`src/rtl/second_loop_pkg.sv`:
```
// rtl/second_loop_pkg.sv - shared RC4 stage types and sizing constants
package second_loop_pkg;

  // S-box depth and key length in bytes, shared by init, key-schedule and decrypt stages
  localparam int N       = 256;
  localparam int KEY_LEN = 3;

  // Key-schedule loop states; each i takes exactly one pass ADDR_I..NEXT (9 states)
  typedef enum logic [3:0] {
    IDLE    = 4'd0,
    ADDR_I  = 4'd1,
    WAIT_I  = 4'd2,
    READ_I  = 4'd3,
    ADDR_J  = 4'd4,
    WAIT_J  = 4'd5,
    READ_J  = 4'd6,
    WRITE_I = 4'd7,
    WRITE_J = 4'd8,
    NEXT    = 4'd9,
    DONE    = 4'd10
  } state_t;

endpackage

```
`src/rtl/second_loop.sv`:
```
// rtl/second_loop.sv - RC4 key-scheduling loop driving an external S-box RAM
module second_loop
  import second_loop_pkg::*;
#(
  parameter int KEY_LEN = second_loop_pkg::KEY_LEN,
  parameter int N       = second_loop_pkg::N
) (
  input  logic                 clk,
  input  logic                 reset,
  input  logic                 start_flag,
  input  logic [8*KEY_LEN-1:0] secret_key,
  input  logic [7:0]           q,
  output logic [7:0]           address,
  output logic [7:0]           data,
  output logic                 wren,
  output logic                 done_flag
);

  // Key index counter width; a 1-byte key still gets a 1-bit counter
  localparam int KW = (KEY_LEN > 1) ? $clog2(KEY_LEN) : 1;

  state_t          state;
  state_t          next_state;
  logic [7:0]      i;
  logic [7:0]      j;
  logic [7:0]      si;
  logic [7:0]      sj;
  logic [KW-1:0]   key_idx;
  logic [7:0]      key_byte;
  logic            last_i;

  assign last_i = (i == 8'(N - 1));

  // Select key byte key_idx; byte 0 sits in the most significant position
  always_comb begin
    key_byte = '0;
    for (int k = 0; k < KEY_LEN; k++) begin
      if (key_idx == KW'(k)) begin
        key_byte = secret_key[8*(KEY_LEN-1-k) +: 8];
      end
    end
  end

  // State register; reset wins over everything
  always_ff @(posedge clk) begin
    if (reset) begin
      state <= IDLE;
    end else begin
      state <= next_state;
    end
  end

  // Next-state sequencing; start_flag only matters in IDLE and DONE
  always_comb begin
    next_state = state;
    case (state)
      IDLE:    if (start_flag) next_state = ADDR_I;
      ADDR_I:  next_state = WAIT_I;
      WAIT_I:  next_state = READ_I;
      READ_I:  next_state = ADDR_J;
      ADDR_J:  next_state = WAIT_J;
      WAIT_J:  next_state = READ_J;
      READ_J:  next_state = WRITE_I;
      WRITE_I: next_state = WRITE_J;
      WRITE_J: next_state = NEXT;
      NEXT:    next_state = last_i ? DONE : ADDR_I;
      DONE:    if (!start_flag) next_state = IDLE;
      default: next_state = IDLE;
    endcase
  end

  // Datapath and registered RAM port; the RAM returns q two clocks after address is loaded
  always_ff @(posedge clk) begin
    if (reset) begin
      address   <= '0;
      data      <= '0;
      wren      <= 1'b0;
      done_flag <= 1'b0;
      i         <= '0;
      j         <= '0;
      key_idx   <= '0;
      si        <= '0;
      sj        <= '0;
    end else begin
      case (state)
        IDLE: begin
          wren <= 1'b0;
          if (start_flag) begin
            i       <= '0;
            j       <= '0;
            key_idx <= '0;
          end
        end
        ADDR_I: begin
          address <= i;
          wren    <= 1'b0;
        end
        READ_I: begin
          si <= q;
          j  <= j + q + key_byte;
        end
        ADDR_J: begin
          address <= j;
        end
        READ_J: begin
          sj <= q;
        end
        WRITE_I: begin
          address <= i;
          data    <= sj;
          wren    <= 1'b1;
        end
        WRITE_J: begin
          address <= j;
          data    <= si;
          wren    <= 1'b1;
        end
        NEXT: begin
          wren <= 1'b0;
          if (last_i) begin
            done_flag <= 1'b1;
          end else begin
            i       <= i + 8'd1;
            key_idx <= (key_idx == KW'(KEY_LEN - 1)) ? '0 : key_idx + 1'b1;
          end
        end
        DONE: begin
          wren <= 1'b0;
          if (!start_flag) done_flag <= 1'b0;
        end
        default: begin
          wren <= 1'b0;
        end
      endcase
    end
  end

endmodule

```
`config.mk`:
```
export PLATFORM = ihp-sg13g2
export DESIGN_NAME = second_loop
export DESIGN_NICKNAME = d
export VERILOG_FILES = /design/src/rtl/second_loop_pkg.sv /design/src/rtl/second_loop.sv
export SDC_FILE = /design/constraint.sdc
export NUM_CORES = 1
export LEC_CHECK = 0
export BUFFER_PORTS_ARGS = -buffer_cell sg13g2_buf_4
export CAP_MARGIN = 40
export CELL_PAD_IN_SITES_DETAIL_PLACEMENT = 1
export CELL_PAD_IN_SITES_GLOBAL_PLACEMENT = 2
export CORE_UTILIZATION = 41
export CTS_BUF_LIST = sg13g2_buf_8
export CTS_CLUSTER_SIZE = 7
export DETAILED_ROUTE_END_ITERATION = 10
export GPL_TIMING_DRIVEN = 0
export MAX_ROUTING_LAYER = Metal4
export PLACE_DENSITY_LB_ADDON = 0.05
export SLEW_MARGIN = 20
export SYNTH_ARGS = -nofsm -noshare
export SYNTH_HDL_FRONTEND = slang
export SYNTH_SLANG_ARGS = --single-unit
```
`constraint.sdc`:
```
create_clock -name clk -period 4.5 [get_ports clk]
set_input_delay 0.9 -clock clk [delete_from_list [all_inputs] [get_ports clk]]
set_output_delay 0.9 -clock clk [all_outputs]
set_load 0.1 [all_outputs]
```
==> results.cfg, run 1 <==
[logic_synthesis]
netlist_area_um2 = 6846
ys_warn_count = 1
yosys.cell_types.count = 31
synth_cells = 482
synth_common_cells = 58 x nand2_1, 56 x dfrbpq_1, 48 x nor2_1, 37 x buf_1, 33 x a21oi_1
synth_most_common_cell = nand2_1
synth_comb_area_leader = simple AND/OR/NAND/NOR gates
synth-simple-area-share = 0.2855
ys_ff_latch = 56
synth_mux_area_frac = 0.04241
synth_top_area_cell = dfrbpq_1
avgSynthCellArea_um2 = 14.20
netlist.area_leader.share = 0.4008
ys_seq_area_frac = 0.4008
synth-xor-area-share = 0.05301
synthFlopType = dfrbpq_1
synth-compound-area-share = 0.1531
ys_top_cells_by_area = dfrbpq_1 40%, nand2_1 6.1%, nor2_1 5.1%

[timing]
max_freq_mhz = 350.2
setup_viol = 0
layout_min_cycle_time_ns = 2.855
skew_ns = 0.003686
finalHoldViolCount = 0
finalCritPeriodShare = 0.6345
worst_slew_pin_slew_ns = 0.5558
drv_fanout = 0
slew_headroom = 0.7783
finalSetupTns_ns = 0
drv_slew = 0
rsz0062_at_grt = false
whs_ns = 0.2915

[pwr]
finalPower_mw = 1.894
power.density_nw_per_um2 = 226.6
p_leak_nw = 456.9
peakVddDrop_mv = 2.694

[routing]
drt-vias-per-instance = 5.831
ant_nets = 0
drt_wl_total_um = 15910
drc = 0
post_drt_wl_per_cell_um = 25.66
firstDrtPassIters = 4
vias = 3615
drt_iter0_markers = 127

[worst_setup_path]
worstPathRequired_ns = 4.55
critPathCaptureType = flop
worstReg2RegStart = key_idx[0]$_SDFFE_PP0P_
rrSetupSlack_ns = 2.01
worstSetupPathType = in2reg
path_max_fanout = 8
r2r_end = j[6]$_SDFFE_PP0P_
r2r_cells = 15
startpoint_type = input pin
critPathCapture = j[6]$_SDFFE_PP0P_
cp.arrival_ns = 2.91
worstSetupStartpoint = q[0]

[cts]
postCtsSetupBuffers = 0
clkTransAtPathRegs_ns = 0.03
cts-resized-gates = 0
clock_path_buffers = 2
cts_tree = done
clockRootBuffer = buf_8
h-tree-depth = 3
clock_latency_ns = 0.18
cts_hold_buffers = 0
cts_inserted_buffers = 9
clock-sinks = 56

[floorplanning]
dieHeight_um = 164.2
fp.dieW_um = 164.2
start_util = 0.4266
die_area_um2 = 26970
fp-row-count = 33
io_pins = 53
tap_cells = 0
core-area_um2 = 16050

[grt]
grt_pass1_wl_um = 25340
grt_max_degree = 9
antenna_found_initial = 0
track_usage = 0.1154
gr-total-overflow = 0
grt_pass1_vias = 3940

[place]
post-dp-hpwl_um = 13240
io_buffers = 50
gp_congestion = 0.7010

[layout]
nets = 657
n_antenna_cell = 0
drive_above_1_share = 0.1081
area_delta_synth_final_pct = 22.08

[run_status]
status = finished clean

[worst_hold_path]
min-delay-path-class = reg2reg

[job]
maxCapViolations = 0
[per-stage QoR]
step	util	setup slack [ns]	instance area (um2)	std cells
floorplan	-	2.033	7245	537
global placement	0.4967	1.672	7971	587
detailed placement	0.5076	1.448	8145	611
CTS	0.5208	1.642	8357	620
global route	0.5208	1.483	8357	620
finish	0.5208	1.645	8357	620
[flip-flops by register name, indices dropped and copies added (netlist names)]
signal     cells
sj             8
address        8
si             8
key_idx        2
done_flag      1
wren           1
data           8
j              8
i              8
state          4
[cell type report]
class,count,area [um2]
tie cells,56,406.4
flip-flops and latches,56,2743
fillers,1160,7689
inverters,12,65.32
clock buffers,9,212.3
repair buffers,74,899.9
multi-input cells,370,3656
plain buffers,43,373.8
[worst max-delay path, stage by stage]
cell and delay [ns]:
buf_1 0.12, and2_1 0.11, o21ai_1 0.12, nand4_1 0.24
nand3_1 0.12, nand4_1 0.15, buf_4 0.11, buf_1 0.14
a221oi_1 0.22, nand2_1 0.14, a221oi_1 0.28, a21oi_1 0.13
nand3b_1 0.11
[cells in the final DEF (no fill, tap or decap), types with 2 or more instances in the layout]
cell	synthesis	layout
a22oi_1	20	20
xor2_1	4	4
or2_1	4	4
nand4_1	5	5
buf_1	37	61
xnor2_1	21	21
nand2b_1	16	16
or3_1	2	2
nand2_1	58	58
nor2_1	48	48
nor4_1	3	3
o21ai_1	26	26
buf_8	2	11
and2_1	14	14
a21o_1	5	5
a21oi_1	33	33
or4_1	2	2
dfrbpq_1	56	56
mux2_1	16	16
nor2b_1	27	27
a221oi_1	16	16
nor3_1	29	29
and3_1	3	3
tiehi	1	56
inv_1	12	12
nand3_1	14	14
buf_4	4	54
[metal layers]
layer | track usage | routed length (um)
Metal4 | 0 | 289
Metal5 | - | 0
Metal3 | 0.1344 | 7118
Metal2 | 0.2064 | 8500
[cell families (layout without fill, tap and decap cells)]
logic type,Yosys count,count (layout)
AOI/OAI and AO/OA,100,100
xor gates and xnor gates,25,25
buffers and inverters,55,138
DFF,56,56
muxes,16,16
other,1,56
and+or+nand+nor,229,229
[report_power, final]
group          switching (mW)  internal (mW)
registers              0.0291          0.796
clock network           0.121          0.147
logic                   0.521          0.278
total                   0.672           1.22
[how the worst min path moves through the flow]
stage,start,end,slack [ns],cells after the start
6_report,done_flag$_SDFFE_PP0P_,done_flag$_SDFFE_PP0P_,0.29,2
5_1_grt,done_flag$_SDFFE_PP0P_,done_flag$_SDFFE_PP0P_,0.31,2
4_1_cts,done_flag$_SDFFE_PP0P_,done_flag$_SDFFE_PP0P_,0.29,2
3_5_place_dp,done_flag$_SDFFE_PP0P_,done_flag$_SDFFE_PP0P_,0.28,2
3_3_place_gp,done_flag$_SDFFE_PP0P_,done_flag$_SDFFE_PP0P_,0.28,2
2_1_floorplan,si[1]$_SDFFE_PP0P_,si[1]$_SDFFE_PP0P_,0.28,2
No activity file was read; power rests on OpenSTA's default activity.
==> run 2, diff against run 1 <==
--- a/config.mk
+++ b/config.mk
@@ -9,7 +9,7 @@
 export CAP_MARGIN = 40
 export CELL_PAD_IN_SITES_DETAIL_PLACEMENT = 1
 export CELL_PAD_IN_SITES_GLOBAL_PLACEMENT = 2
-export CORE_UTILIZATION = 41
+export CORE_UTILIZATION = 35
 export CTS_BUF_LIST = sg13g2_buf_8
 export CTS_CLUSTER_SIZE = 7
 export DETAILED_ROUTE_END_ITERATION = 10
==> constraint.sdc (replaced) <==
create_clock -name clk -period 2.5 [get_ports clk]
set_input_delay 0.5 -clock clk [delete_from_list [all_inputs] [get_ports clk]]
set_output_delay 0.5 -clock clk [all_outputs]
set_load 0.1 [all_outputs]
==> run 2 against run 1 <==
Against the previous run: register-to-register slack worse by 1.8 ns; clock skew shrank 0.00084 ns; routed wire length grew 5.0%; final cell count is 0.32% higher; critical path type unchanged.
==> results.cfg, run 2 (synthesis gave the netlist of run 1 again) <==
[run_status]
status = finished clean

[floorplanning]
dieHeight_um = 174.9
io_pins = 53
core-area_um2 = 18940
start_util = 0.3614
fp.dieW_um = 174.9
tap_cells = 0
die_area_um2 = 30570
fp-row-count = 36

[timing]
setup_viol = 0
drv_fanout = 0
max_freq_mhz = 429.9
layout_min_cycle_time_ns = 2.326
finalHoldViolCount = 0
rsz0062_at_grt = false
finalCritPeriodShare = 0.9305
whs_ns = 0.2908
skew_ns = 0.002843
drv_slew = 0
worst_slew_pin_slew_ns = 0.7247
slew_headroom = 0.7110

[grt]
grt_use_metal2 = 0.1913
gr-max-usage-layer = Metal2
grt_pass1_vias = 4066
grt_use_metal4 = 0
track_usage = 0.1069
grt_pass1_wl_um = 26920
antenna_found_initial = 0
grt_max_degree = 9
gr-total-overflow = 0
grt_use_metal3 = 0.1240

[layout]
layout_commonest_cell = buf_1
drive_above_1_share = 0.1109
nets = 659
layout_common_cells = 61 x buf_1, 58 x nand2_1, 56 x dfrbpq_1, 56 x tiehi, 54 x buf_4
utilization = 0.4421
fillers = 1382
n_antenna_cell = 0
area_delta_synth_final_pct = 22.34
seq_area_um2 = 2743
final_cells = 622
multiInputGateArea_um2 = 3656

[worst_setup_path]
cp_slowest_cell = a221oi_1
path_cells = buf_4, mux2_1, mux2_1, xnor2_1, o21ai_1, nand4_1, buf_4, buf_1, a221oi_1, nand2_1, a221oi_1, a21oi_1, nand3b_1
worstSetupPathType = in2reg
startpoint_type = input pin
path_max_fanout = 8
cp.arrival_ns = 2.38
worstPathRequired_ns = 2.56
critPathCaptureType = flop
max_stage_delay_ns = 0.23

[routing]
vias = 3606
drt-vias-per-instance = 5.797
drt_wl_total_um = 16700
drt_iter0_markers = 118
firstDrtPassIters = 4
drc = 0
dr_wl_metal4_um = 104
ant_nets = 0
drt-metal2-wl_um = 9041
dr_wl_metal3_um = 7552
post_drt_wl_per_cell_um = 26.84

[pwr]
p_leak_nw = 638.5
peakVddDrop_mv = 7.692
finalPower_mw = 3.420
power.density_nw_per_um2 = 408.3

[cts]
cts_inserted_buffers = 9
clockRootBuffer = buf_8
clock-sinks = 56
clock_path_buffers = 2
h-tree-depth = 3
cts_tree = done
clock_latency_ns = 0.18
clkTransAtPathRegs_ns = 0.03

[place]
dp_cells = 611
io_buffers = 50
post-dp-hpwl_um = 13790
gp_congestion = 0.7082

[job]
maxCapViolations = 0

[worst_hold_path]
min-delay-path-class = reg2reg
-- run 2: stage by stage --
step | TNS (ns) | setup slack (ns) | cell area [um2]
5_1_grt | 0 | 0.01984 | 8375
6_report | 0 | 0.1736 | 8375
4_1_cts | 0 | 0.1240 | 8357
2_1_floorplan | 0 | 0.4333 | 7245
3_5_place_dp | -0.02046 | -0.02046 | 8145
3_3_place_gp | 0 | 0.07607 | 7971
-- run 2: final timing paths --
path                            endpoint               startpoint  depth (start not counted)  slack [ns]
setup / recovery       j[6]$_SDFFE_PP0P_           secret_key[18]                         13        0.17
hold / removal    done_flag$_SDFFE_PP0P_   done_flag$_SDFFE_PP0P_                          2        0.29
setup reg to reg       j[7]$_SDFFE_PP0P_  key_idx[1]$_SDFFE_PP0P_                         12        0.21
hold reg to reg   done_flag$_SDFFE_PP0P_   done_flag$_SDFFE_PP0P_                          2        0.29
-- run 2: timing repair --
item / 4_1_cts / 5_1_grt
hold endpoints to repair: 0 / 0
hold buffers: 0 / 0
gates resized for setup: 0 / 1
setup buffers: 0 / 2
endpoints found under the setup margin: 0 / 1
-- run 2: worst max-delay path: cells and delay by family --
family	cells	cell delay, ns
AO/OA/AOI/OAI	4	0.72
multiplexers	2	0.28
AND/OR/NAND/NOR	3	0.40
XOR/XNOR	1	0.19
buffers and inverters	3	0.31
-- run 2: area by class of cell --
class                      instances  share of cell area
multi-input combinational        370              0.4365
inverter                          12            0.007799
sequential                        56              0.3276
tie                               56             0.04853
clock buffer                       9             0.02535
buffer                            43             0.04463
timing repair buffer              76              0.1096
-- run 2: power by group --
part	internal (mW)	switching [mW]
clock	0.265	0.224
combinational	0.503	0.941
sequential	1.43	0.0532
-- run 2: metal layers --
metal | share of wire | vias up
Metal1 | - | 1931
Metal5 | 0 | -
Metal4 | 0.0062 | 0
Metal3 | 0.45 | 26
Metal2 | 0.54 | 1649
